**config.mk**
```make
export PLATFORM = ihp-sg13g2
export DESIGN_NAME = piso_unload_n
export DESIGN_NICKNAME = d
export VERILOG_FILES = /design/src/rtl/ce_seq_pkg.sv /design/src/rtl/bit_down_counter.sv /design/src/rtl/piso_unload_n.sv
export SDC_FILE = /design/constraint.sdc
export NUM_CORES = 1
export LEC_CHECK = 0
export CORE_AREA = 18 18 81 84
export DETAILED_ROUTE_END_ITERATION = 7
export DIE_AREA = 0 0 99 102
export DONT_BUFFER_PORTS = 1
export PLACE_DENSITY = 0.52
export SETUP_SLACK_MARGIN = 0.5
export SYNTH_ARGS = -nofsm -noshare
export SYNTH_HDL_FRONTEND = slang
export SYNTH_SLANG_ARGS = --single-unit
```
**constraint.sdc**
```tcl
create_clock -name clk -period 1.2 [get_ports clk]
set_input_delay 0.12 -clock clk [delete_from_list [all_inputs] [get_ports clk]]
set_output_delay 0.12 -clock clk [all_outputs]
set_load 0.005 [all_outputs]
```
**src/rtl/ce_seq_pkg.sv**
```systemverilog
// Shared types for the sequential unloaders: FSM state encoding and bit-order constants.
package ce_seq_pkg;

   typedef enum logic {
      IDLE  = 1'b0,
      SHIFT = 1'b1
   } state_t;

   localparam bit LSB_FIRST     = 1'b0;
   localparam bit MSB_FIRST_ORD = 1'b1;

endpackage

```
**src/rtl/bit_down_counter.sv**
```systemverilog
// Loadable down counter with a zero flag; holds at zero rather than wrapping.
module bit_down_counter #(
   parameter int W = 3
) (
   input  logic         clk,
   input  logic         rst,
   input  logic         load,
   input  logic [W-1:0] load_val,
   input  logic         dec,
   output logic [W-1:0] count,
   output logic         zero
);

   logic [W-1:0] count_reg;

   always_ff @(posedge clk) begin
      if (rst) begin
         count_reg <= '0;
      end else if (load) begin
         count_reg <= load_val;
      end else if (dec && (count_reg != '0)) begin
         count_reg <= count_reg - W'(1);
      end
   end

   assign count = count_reg;
   assign zero  = (count_reg == '0);

endmodule

```
**src/rtl/piso_unload_n.sv**
```systemverilog
// Parallel-in, serial-out unloader: captures an N-bit word on a load handshake and
// streams it one bit per accepted beat, flagging the final bit with sout_last.
module piso_unload_n
   import ce_seq_pkg::*;
#(
   parameter int N         = 8,
   parameter int MSB_FIRST = 0
) (
   input  logic         clk,
   input  logic         rst,
   input  logic         load_valid,
   output logic         load_ready,
   input  logic [N-1:0] d,
   output logic         sout_valid,
   input  logic         sout_ready,
   output logic         sout,
   output logic         sout_last,
   output logic         busy
);

   localparam int              CW       = $clog2(N);
   localparam logic [CW-1:0]   LAST_IDX = CW'(N-1);

   state_t          state_reg, state_next;
   logic [N-1:0]    shift_reg, shift_next, shifted;
   logic            out_bit;
   logic [CW-1:0]   count;
   logic            zero;
   logic            in_shift, beat, load;

   generate
      if (MSB_FIRST == int'(MSB_FIRST_ORD)) begin : g_msb
         assign out_bit = shift_reg[N-1];
         assign shifted = {shift_reg[N-2:0], 1'b0};
      end else begin : g_lsb
         assign out_bit = shift_reg[0];
         assign shifted = {1'b0, shift_reg[N-1:1]};
      end
   endgenerate

   assign in_shift = (state_reg == SHIFT);
   assign beat     = in_shift && sout_ready;

   // Reload is allowed on the final accepted beat so consecutive words leave no gap.
   assign load_ready = !rst && (!in_shift || (beat && zero));
   assign load       = load_valid && load_ready;

   bit_down_counter #(.W(CW)) u_bit_cnt (
      .clk      (clk),
      .rst      (rst),
      .load     (load),
      .load_val (LAST_IDX),
      .dec      (beat && !zero),
      .count    (count),
      .zero     (zero)
   );

   always_ff @(posedge clk) begin
      if (rst) begin
         state_reg <= IDLE;
         shift_reg <= '0;
      end else begin
         state_reg <= state_next;
         shift_reg <= shift_next;
      end
   end

   always_comb begin
      state_next = state_reg;
      shift_next = shift_reg;
      if (load) begin
         state_next = SHIFT;
         shift_next = d;
      end else if (beat) begin
         shift_next = shifted;
         if (zero) begin
            state_next = IDLE;
         end
      end
   end

   assign sout_valid = in_shift;
   assign busy       = in_shift;
   assign sout       = in_shift && out_bit;
   assign sout_last  = in_shift && (count == '0);

endmodule

```
* Word-level counts from Yosys, hierarchy flattened *
Index checks and enable logic that the tools add are counted.

storage, ports and cells
  output and inout bits = 5
  bits in registers = 12

cells by class
  add/sub/neg operators = 1
  reduce and logical (&&, ||, !) cells = 18
  muxes and demuxes = 7

operator list
  cell                                                                 count
  8-bit two-way mux                                                    2
  1-bit logical AND                                                    8
  3-bit two-way mux                                                    2
  2-bit nonzero test                                                   3
  1-bit zero test                                                      3
  3-bit zero test                                                      1
  1-bit two-way mux                                                    3
  3-bit nonzero test                                                   1
  3-bit by 1-bit subtractor with 3-bit output (second input constant)  1
  2-bit AND reduction                                                  1
  1-bit logical OR                                                     1

* Depth between registers and ports, before layout *
Gate-level depths: netlist of the first run.

  depth after elaboration = 7
  depth in mapped cells = 5
  mapped depth without buffers = 4

* Modules after synthesis *
Synthesis of the first run repeated with hierarchy kept, for this count alone.

second synthesis, totals
  cells, all modules = 80
  area total of the unflattened synthesis = 1266.4 um^2

by module, submodules not included
  module            area an instance (um^2)  instances  cells an instance
  piso_unload_n     959.8                    1          61
  bit_down_counter  306.6                    1          19

* Least setup slack after synthesis of the first run *
OpenSTA, ideal clock, no wires.

  path type = register to register
  from = register u_bit_cnt.count_reg[0], in the netlist u_bit_cnt.count[0]
  to = register shift_reg[7]
  clock period less this slack = 0.899 ns
  arrival = 0.773 ns
  required time = 1.074 ns
  path slack = 0.301 ns
  stages on the path, launching flop included = 6
  path buffers = 1
  path through = dfrbpq_1 > or3_1 > o21ai_1 > buf_2 > nand3_1 > a21oi_1

between the ends
  cells in the longest elaborated chain, start to end = 6
  elaborated cells on any way between the ends = 7
  those cells by class = mux: 1; reduce/logical: 6

RTL lines
  what                                                            line                    source
  start, declared                                                 bit_down_counter.sv:14  logic [W-1:0] count_reg;
  start signal, assigned                                          bit_down_counter.sv:20  count_reg <= load_val;
  start signal, assigned                                          bit_down_counter.sv:22  count_reg <= count_reg - W'(1);
  3-bit zero test (*)                                             bit_down_counter.sv:27  assign zero = (count_reg == '0);
  1-bit logical AND (*)                                           piso_unload_n.sv:45     assign load_ready = !rst && (!in_shift || (beat && zero));
  1-bit logical OR (*)                                            piso_unload_n.sv:45
  1-bit logical AND (*)                                           piso_unload_n.sv:45
  1-bit logical AND (*)                                           piso_unload_n.sv:46     assign load = load_valid && load_ready;
  8-bit two-way mux / 2-bit nonzero test (equally long branches)  -
  end signal, assigned                                            piso_unload_n.sv:64     shift_reg <= shift_next;
  end, declared                                                   piso_unload_n.sv:25     logic [N-1:0] shift_reg, shift_next, shifted;

Every way passes the cells marked *; elsewhere a longest branch is shown, timed or not.
A chain may end at the register's enable or synchronous reset.

* Final worst setup path of the first run *
  from = register u_bit_cnt.count_reg[0], in the netlist u_bit_cnt.count[0]
  to = output load_ready

between the ends
  cells in the longest elaborated chain, start to end = 4

RTL lines
  what               line                    source
  3-bit zero test    bit_down_counter.sv:27
  1-bit logical AND  piso_unload_n.sv:45
  1-bit logical OR   piso_unload_n.sv:45
  1-bit logical AND  piso_unload_n.sv:45
  end, declared      piso_unload_n.sv:12     output logic load_ready,

Every way passes these cells.

==> results_dict.tcl, run 1 <==
set metrics [dict create \
    status "complete, no violations" \
    die_y_um 102 \
    rsz0062_at_grt "true" \
    fin_ws_ns 0.186 \
    wl_metal3_um 877 \
    rrSetupSlack_ns 0.19 \
    arrival_ns 0.89 \
    final_area_sq_um 1480 \
    synth_compound_area_share_pct 21.6 \
    synth_seq_cells 12 \
    min_from "d[7]" \
    wl_metal4_um 24 \
    cp-startpoint "u_bit_cnt.count[0]$_SDFFE_PP0P_" \
    first_pass_iters 4 \
    largest_reg_flops 8 \
    endpoint "load_ready" \
    end_kind "output pin" \
    gp_congestion 0.473 \
    synthTopCellsByArea "dfrbpq_1 (51%), a221oi_1 (8.9%), o21ai_1 (7.9%)" \
    die_area_sq_um 10100 \
    multi_input_area_sq_um 523 \
    drt-total-wl_um 2240 \
    antenna_found_initial 0 \
    vias_per_cell 5.56 \
    drv_slew 0 \
    diodes 0 \
    setup_viol 0 \
    clkTransAtPathRegs_ns 0.07 \
    final_common_cell "tiehi" \
    instances_no_fill 100 \
    post-place-ws_ns 0.179 \
    max-cap-violations 0 \
    hp-class "in -> reg" \
    grt_overflow 0 \
    tightest_slew_ns 0.170 \
    synth_comb_area_leader "compound AO/OA/AOI/OAI gates" \
    synthToLayoutAreaGrowth_pct 29.4 \
    rr_worst_depth 5 \
    placed_area_sq_um 1230 \
    synth_top_area_share_pct 51.4 \
    max_freq_mhz 986 \
    drt_iter0_markers 40 \
    synth-simple-area-share_pct 21.1 \
    ant_nets 0 \
    fanout_violations 0 \
    portBuffers 0 \
    fin_nets 113 \
    report.final.hold_viol_count 0 \
    n_tap_cell 0 \
    placed_cells 85 \
    cts_buffers 3 \
    yosysTopAreaCell "dfrbpq_1" \
    synthCells 73 \
    avgSynthCellArea_sq_um 15.7 \
    pin_count 17 \
    start_util_pct 28.5 \
    post-route-period-util_pct 84.5 \
    insertion_delay_ns 0.17 \
    synth_xor_area_share_pct 0 \
    holdWs_ns 0.0722 \
    metal2_length_um 1330 \
    grt_usage_pct 3.29 \
    clockRootBuffer "buf_2" \
    grt_pass1_vias 570 \
    crit_type "reg -> out" \
    grt_pass1_wl_um 3530 \
    vdd_drop_max_v 0.00203 \
    period_needed_ns 1.01 \
    grt_max_degree 9 \
    p_per_area_nw_per_um2 586 \
    leakagePower_nw 166 \
    tritoncts "built" \
    nFillCells 257 \
    final_cell_mix "tiehi (12), o21ai_1 (10), dfrbpq_1 (9), buf_1 (9), nor2_1 (8)" \
    synth.mux.area_fraction_pct 0 \
    regArea_sq_um 593 \
    synth_cell_types 19 \
    worstReg2RegStart "u_bit_cnt.count[0]$_SDFFE_PP0P_" \
    dp_hpwl_um 1490 \
    h-tree-depth 1 \
    die_w_um 99 \
    clock_sinks 12 \
    placementRows 17 \
    syn_area_sq_um 1140 \
    yosys_warnings 1 \
    core_sq_um 4010 \
    fin_skew_ns 0.00364 \
    maxSlewHeadroom_pct 93.2 \
    clk_path_buf_depth 2 \
    vias 556 \
    drc 0 \
    cp-start-kind "register" \
    fin_tns_setup_ns 0 \
    crit_required_ns 1.08 \
    drt-wirelength-per-cell_um 22.4 \
    r2r-end "shift_reg[3]$_SDFFE_PP0P_" \
    cp_max_fo 3 \
    drive_gt1_share_pct 20.0 \
    ys_seq_area_share_pct 51.4 \
]
[report_power, final]
part	internal [W]	total (W)	switching, W
combinational	0.0000692	0.000135	0.0000659
sequential	0.000579	0.000591	0.0000116
clock	0.0000594	0.000141	0.0000814
[synthesized netlist by cell type, drive strengths merged]
cell    instances
a21oi           6
a221oi          7
and2            1
buf             5
dfrbpq         12
inv             4
nand2           3
nand2b          7
nand3           2
nor2            9
nor2b           2
nor3            1
nor4            1
o21ai          10
or2             1
or3             1
tiehi           1
[metal layers]
metal / vias up / GRT usage, % / part of all wire [%]
Metal1: 309 / - / -
Metal2: 241 / 9.03 / 60
Metal3: 6 / 4.57 / 39
Metal4: 0 / 0 / 1.1
Metal5: - / 0 / 0
[timing repair]
action / in CTS / in global routing
endpoints found under the setup margin: 14 / 15
hold buffers: 2 / 1
gates resized for setup: 9 / 8
gates cloned: 0 / 0
pin swaps: 6 / 3
setup buffers: 7 / 1
hold endpoints to repair: 6 / 5
[cell families after synthesis]
| group | after synthesis |
|---|---|
| other | 1 |
| and+or+nand+nor | 28 |
| DFF | 12 |
| buffers and inverters | 9 |
| AOI/OAI and AO/OA | 23 |
[area by class of cell]
type	instances	share of cell area (%)
Multi-Input combinational cell	51	35.3
Sequential cell	12	40.1
Clock buffer	4	2.33
Timing Repair Buffer	17	14.8
Inverter	4	1.47
Tie cell	12	5.89
[per-stage QoR]
step / util, % / power [W]
CTS: 34.8 / 0.000852
finish: 36.9 / 0.000867
detailed placement: 30.8 / 0.000686
global placement: 30.8 / 0.000686
global route: 36.9 / 0.000903
floorplan: - / 0.000670
[critical path, cell delays in order, from the launching register on]
cell	delay, ns
dfrbpq_2	0.20
or3_1	0.16
o21ai_1	0.12
buf_2	0.13
nor2b_2	0.12
[worst min-delay path by stage]
stage	to	slack, ns	depth (start not counted)
2_1_floorplan	shift_reg[1]$_SDFFE_PP0P_	0.18	1
3_3_place_gp	u_bit_cnt.count[2]$_SDFFE_PP0P_	0.18	1
3_5_place_dp	busy$_SDFFE_PP0P_	0.18	1
4_1_cts	shift_reg[5]$_SDFFE_PP0P_	0.0005	1
5_1_grt	shift_reg[7]$_SDFFE_PP0P_	0.07	2
6_report	shift_reg[7]$_SDFFE_PP0P_	0.07	2
(Power assumes the default switching activity.)
==> inputs of run 2 (changes only) <==
--- a/config.mk
+++ b/config.mk
@@ -5,11 +5,12 @@
 export SDC_FILE = /design/constraint.sdc
 export NUM_CORES = 1
 export LEC_CHECK = 0
+export ABC_AREA = 1
 export CORE_AREA = 18 18 81 84
 export DETAILED_ROUTE_END_ITERATION = 7
 export DIE_AREA = 0 0 99 102
 export DONT_BUFFER_PORTS = 1
-export PLACE_DENSITY = 0.52
+export PLACE_DENSITY = 0.57
 export SETUP_SLACK_MARGIN = 0.5
 export SYNTH_ARGS = -nofsm -noshare
 export SYNTH_HDL_FRONTEND = slang
==> constraint.sdc (replaced) <==
create_clock -name clk -period 0.9 [get_ports clk]
set_input_delay 0.09 -clock clk [delete_from_list [all_inputs] [get_ports clk]]
set_output_delay 0.09 -clock clk [all_outputs]
set_load 0.005 [all_outputs]
==> results_dict.tcl, run 2 <==
set metrics [dict create \
    status "finished with violations" \
    final_area_sq_um 1650 \
    synthTopCellsByCount "nand2_1 (23), a21oi_1 (14), dfrbpq_1 (12), nand3_1 (11), inv_1 (9)" \
    clk_path_buf_depth 2 \
    violations "negative hold slack, negative setup slack" \
    final_cell_mix "buf_1 (19), nand2_2 (15), tiehi (12)" \
    vdd_drop_max_v 0.00700 \
    nFillCells 276 \
    drt-total-wl_um 2510 \
    leakagePower_nw 149 \
    end_kind "register" \
    placementRows 17 \
    slowest_stage "dfrbpq_2" \
    start_util_pct 31.9 \
    tritoncts "built" \
    maxSlewHeadroom_pct 93.0 \
    placed_area_sq_um 1440 \
    vias 633 \
    grt_overflow 0 \
    post-route-period-util_pct 112 \
    final_common_cell "buf_1" \
    diodes 0 \
    crit_path_max_incr_delay_ns 0.21 \
    drv_slew 0 \
    avgSynthCellArea_sq_um 13.7 \
    synth_seq_cells 12 \
    syn_area_sq_um 1280 \
    antenna_found_initial 0 \
    fanout_violations 0 \
    clockRootBuffer "buf_2" \
    synthTopCellsByArea "dfrbpq_1 (46%), nand2_1 (13%), a21oi_1 (9.9%)" \
    pin_count 17 \
    drive_gt1_share_pct 32.6 \
    portBuffers 0 \
    arrival_ns 1.07 \
    largest_reg_flops 8 \
    fin_ws_ns -0.106 \
    synth_top_area_share_pct 46.0 \
    die_y_um 102 \
    die_area_sq_um 10100 \
    grt_usage_pct 3.57 \
    core_sq_um 4010 \
    drc 0 \
    ys.flop_type "dfrbpq_1" \
    report.final.hold_viol_count 10 \
    fin_tns_setup_ns -0.983 \
    ys_seq_area_share_pct 46.0 \
    max_freq_mhz 994 \
    h-tree-depth 1 \
    max-cap-violations 0 \
    grt_max_degree 14 \
    crit_type "reg -> reg" \
    fin_skew_ns 0.00889 \
    yosys_warnings 1 \
    synth_cell_types 17 \
    crit_required_ns 0.96 \
    grt_pass1_wl_um 3920 \
    cp-start-kind "register" \
    rsz0062_at_grt "true" \
    synthCells 93 \
    n_tap_cell 0 \
    setup_viol 13 \
    drt-wirelength-per-cell_um 19.5 \
    clock_sinks 12 \
    multi_input_area_sq_um 642 \
    ant_nets 0 \
    synth_most_common_cell "nand2_1" \
    gp_congestion 0.474 \
    critPathTopFamily "simple AND/OR/NAND/NOR gates" \
    post-route-util_pct 41.2 \
    tightest_slew_ns 0.176 \
    holdWs_ns -0.0419 \
    period_needed_ns 1.01 \
    hp-class "in -> reg" \
    first_pass_iters 4 \
    cp_max_fo 3 \
    p_per_area_nw_per_um2 689 \
    vias_per_cell 4.91 \
    crit_chain "nor2_2, nand3_1, nand2_2, nand3_1, buf_1, buf_2, nand2_2, nand2_2, a21oi_2" \
    drt_iter0_markers 42 \
    insertion_delay_ns 0.17 \
    clkTransAtPathRegs_ns 0.08 \
    cts_buffers 3 \
    yosysTopAreaCell "dfrbpq_1" \
    synthToLayoutAreaGrowth_pct 29.4 \
    regArea_sq_um 593 \
    cp.buffers_inverters 2 \
    grt_pass1_vias 697 \
    path_common_cell "nand2_2" \
    dp_hpwl_um 1820 \
    fin_nets 142 \
    die_w_um 99 \
]
run 2: cell count changes in the layout (fill, tap and decap cells not counted), sizes merged, moves of 6 or more:
cell / delta
nand4: +7
inv: +8
a221oi: -7
nand3: +9
nand2b: -6
nand2: +22
a21oi: +8
nor2: -8
buf: +12
o21ai: -8
run 2: layout make-up:
cell class / instances / share of cell area (%)
Tie cell: 12 / 5.27
Sequential cell: 12 / 35.9
Timing Repair Buffer: 26 / 13.5
Clock buffer: 4 / 2.09
Inverter: 12 / 4.39
Multi-Input combinational cell: 63 / 38.9
run 2: through the flow:
stage          instances  setup WS, ns  power (W)
2_1_floorplan        104      -0.00599   0.000885
3_3_place_gp         116       -0.0322   0.000916
3_5_place_dp         116       -0.0744   0.000919
4_1_cts              126       -0.0934    0.00112
5_1_grt              129        -0.223    0.00119
6_report             129        -0.106    0.00114
run 2: cells by family (layout without fill, tap and decap cells):
family                 count (synthesis)  count (layout)  synth area share, %
AND/OR/NAND/NOR                       47              47                 31.8
AO/OA/AOI/OAI                         16              16                 11.4
other                                  1              12                0.568
buffers and inverters                 17              42                 10.2
flip-flops                            12              12                 46.0
run 2: path summary, 6_finish.rpt:
kind / start / end / slack (ns) / cells after the start
worst min-delay path: rst / shift_reg[0]$_SDFFE_PP0P_ / -0.04 / 1
worst min register to register: shift_reg[6]$_SDFFE_PP0P_ / shift_reg[6]$_SDFFE_PP0P_ / 0.31 / 2
worst max-delay path: u_bit_cnt.count[0]$_SDFFE_PP0P_ / shift_reg[0]$_SDFFE_PP0P_ / -0.11 / 9
worst max register to register: u_bit_cnt.count[0]$_SDFFE_PP0P_ / shift_reg[0]$_SDFFE_PP0P_ / -0.11 / 9
run 2: where the power goes:
part	total, W	internal, W	switching, W
combinational	0.000163	0.0000754	0.0000880
clock	0.000192	0.0000792	0.000112
sequential	0.000784	0.000768	0.0000161
total	0.00114	0.000923	0.000216
run 2: timing repair:
| item | CTS | global route |
|---|---|---|
| endpoints found under the setup margin | 17 | 17 |
| pin swaps | 1 | 5 |
| hold endpoints to repair | 11 | 11 |
| setup buffers | 6 | 3 |
| gates resized for setup | 7 | 22 |
run 2: metal layers:
layer | global-route usage [%] | share of wire [%] | vias to the layer above | wire length [um]
Metal1 | - | - | 375 | -
Metal5 | 0 | 0 | - | 0
Metal4 | 0 | 0 | 0 | 0
Metal3 | 6.06 | 45 | 0 | 1130
Metal2 | 8.42 | 55 | 258 | 1380
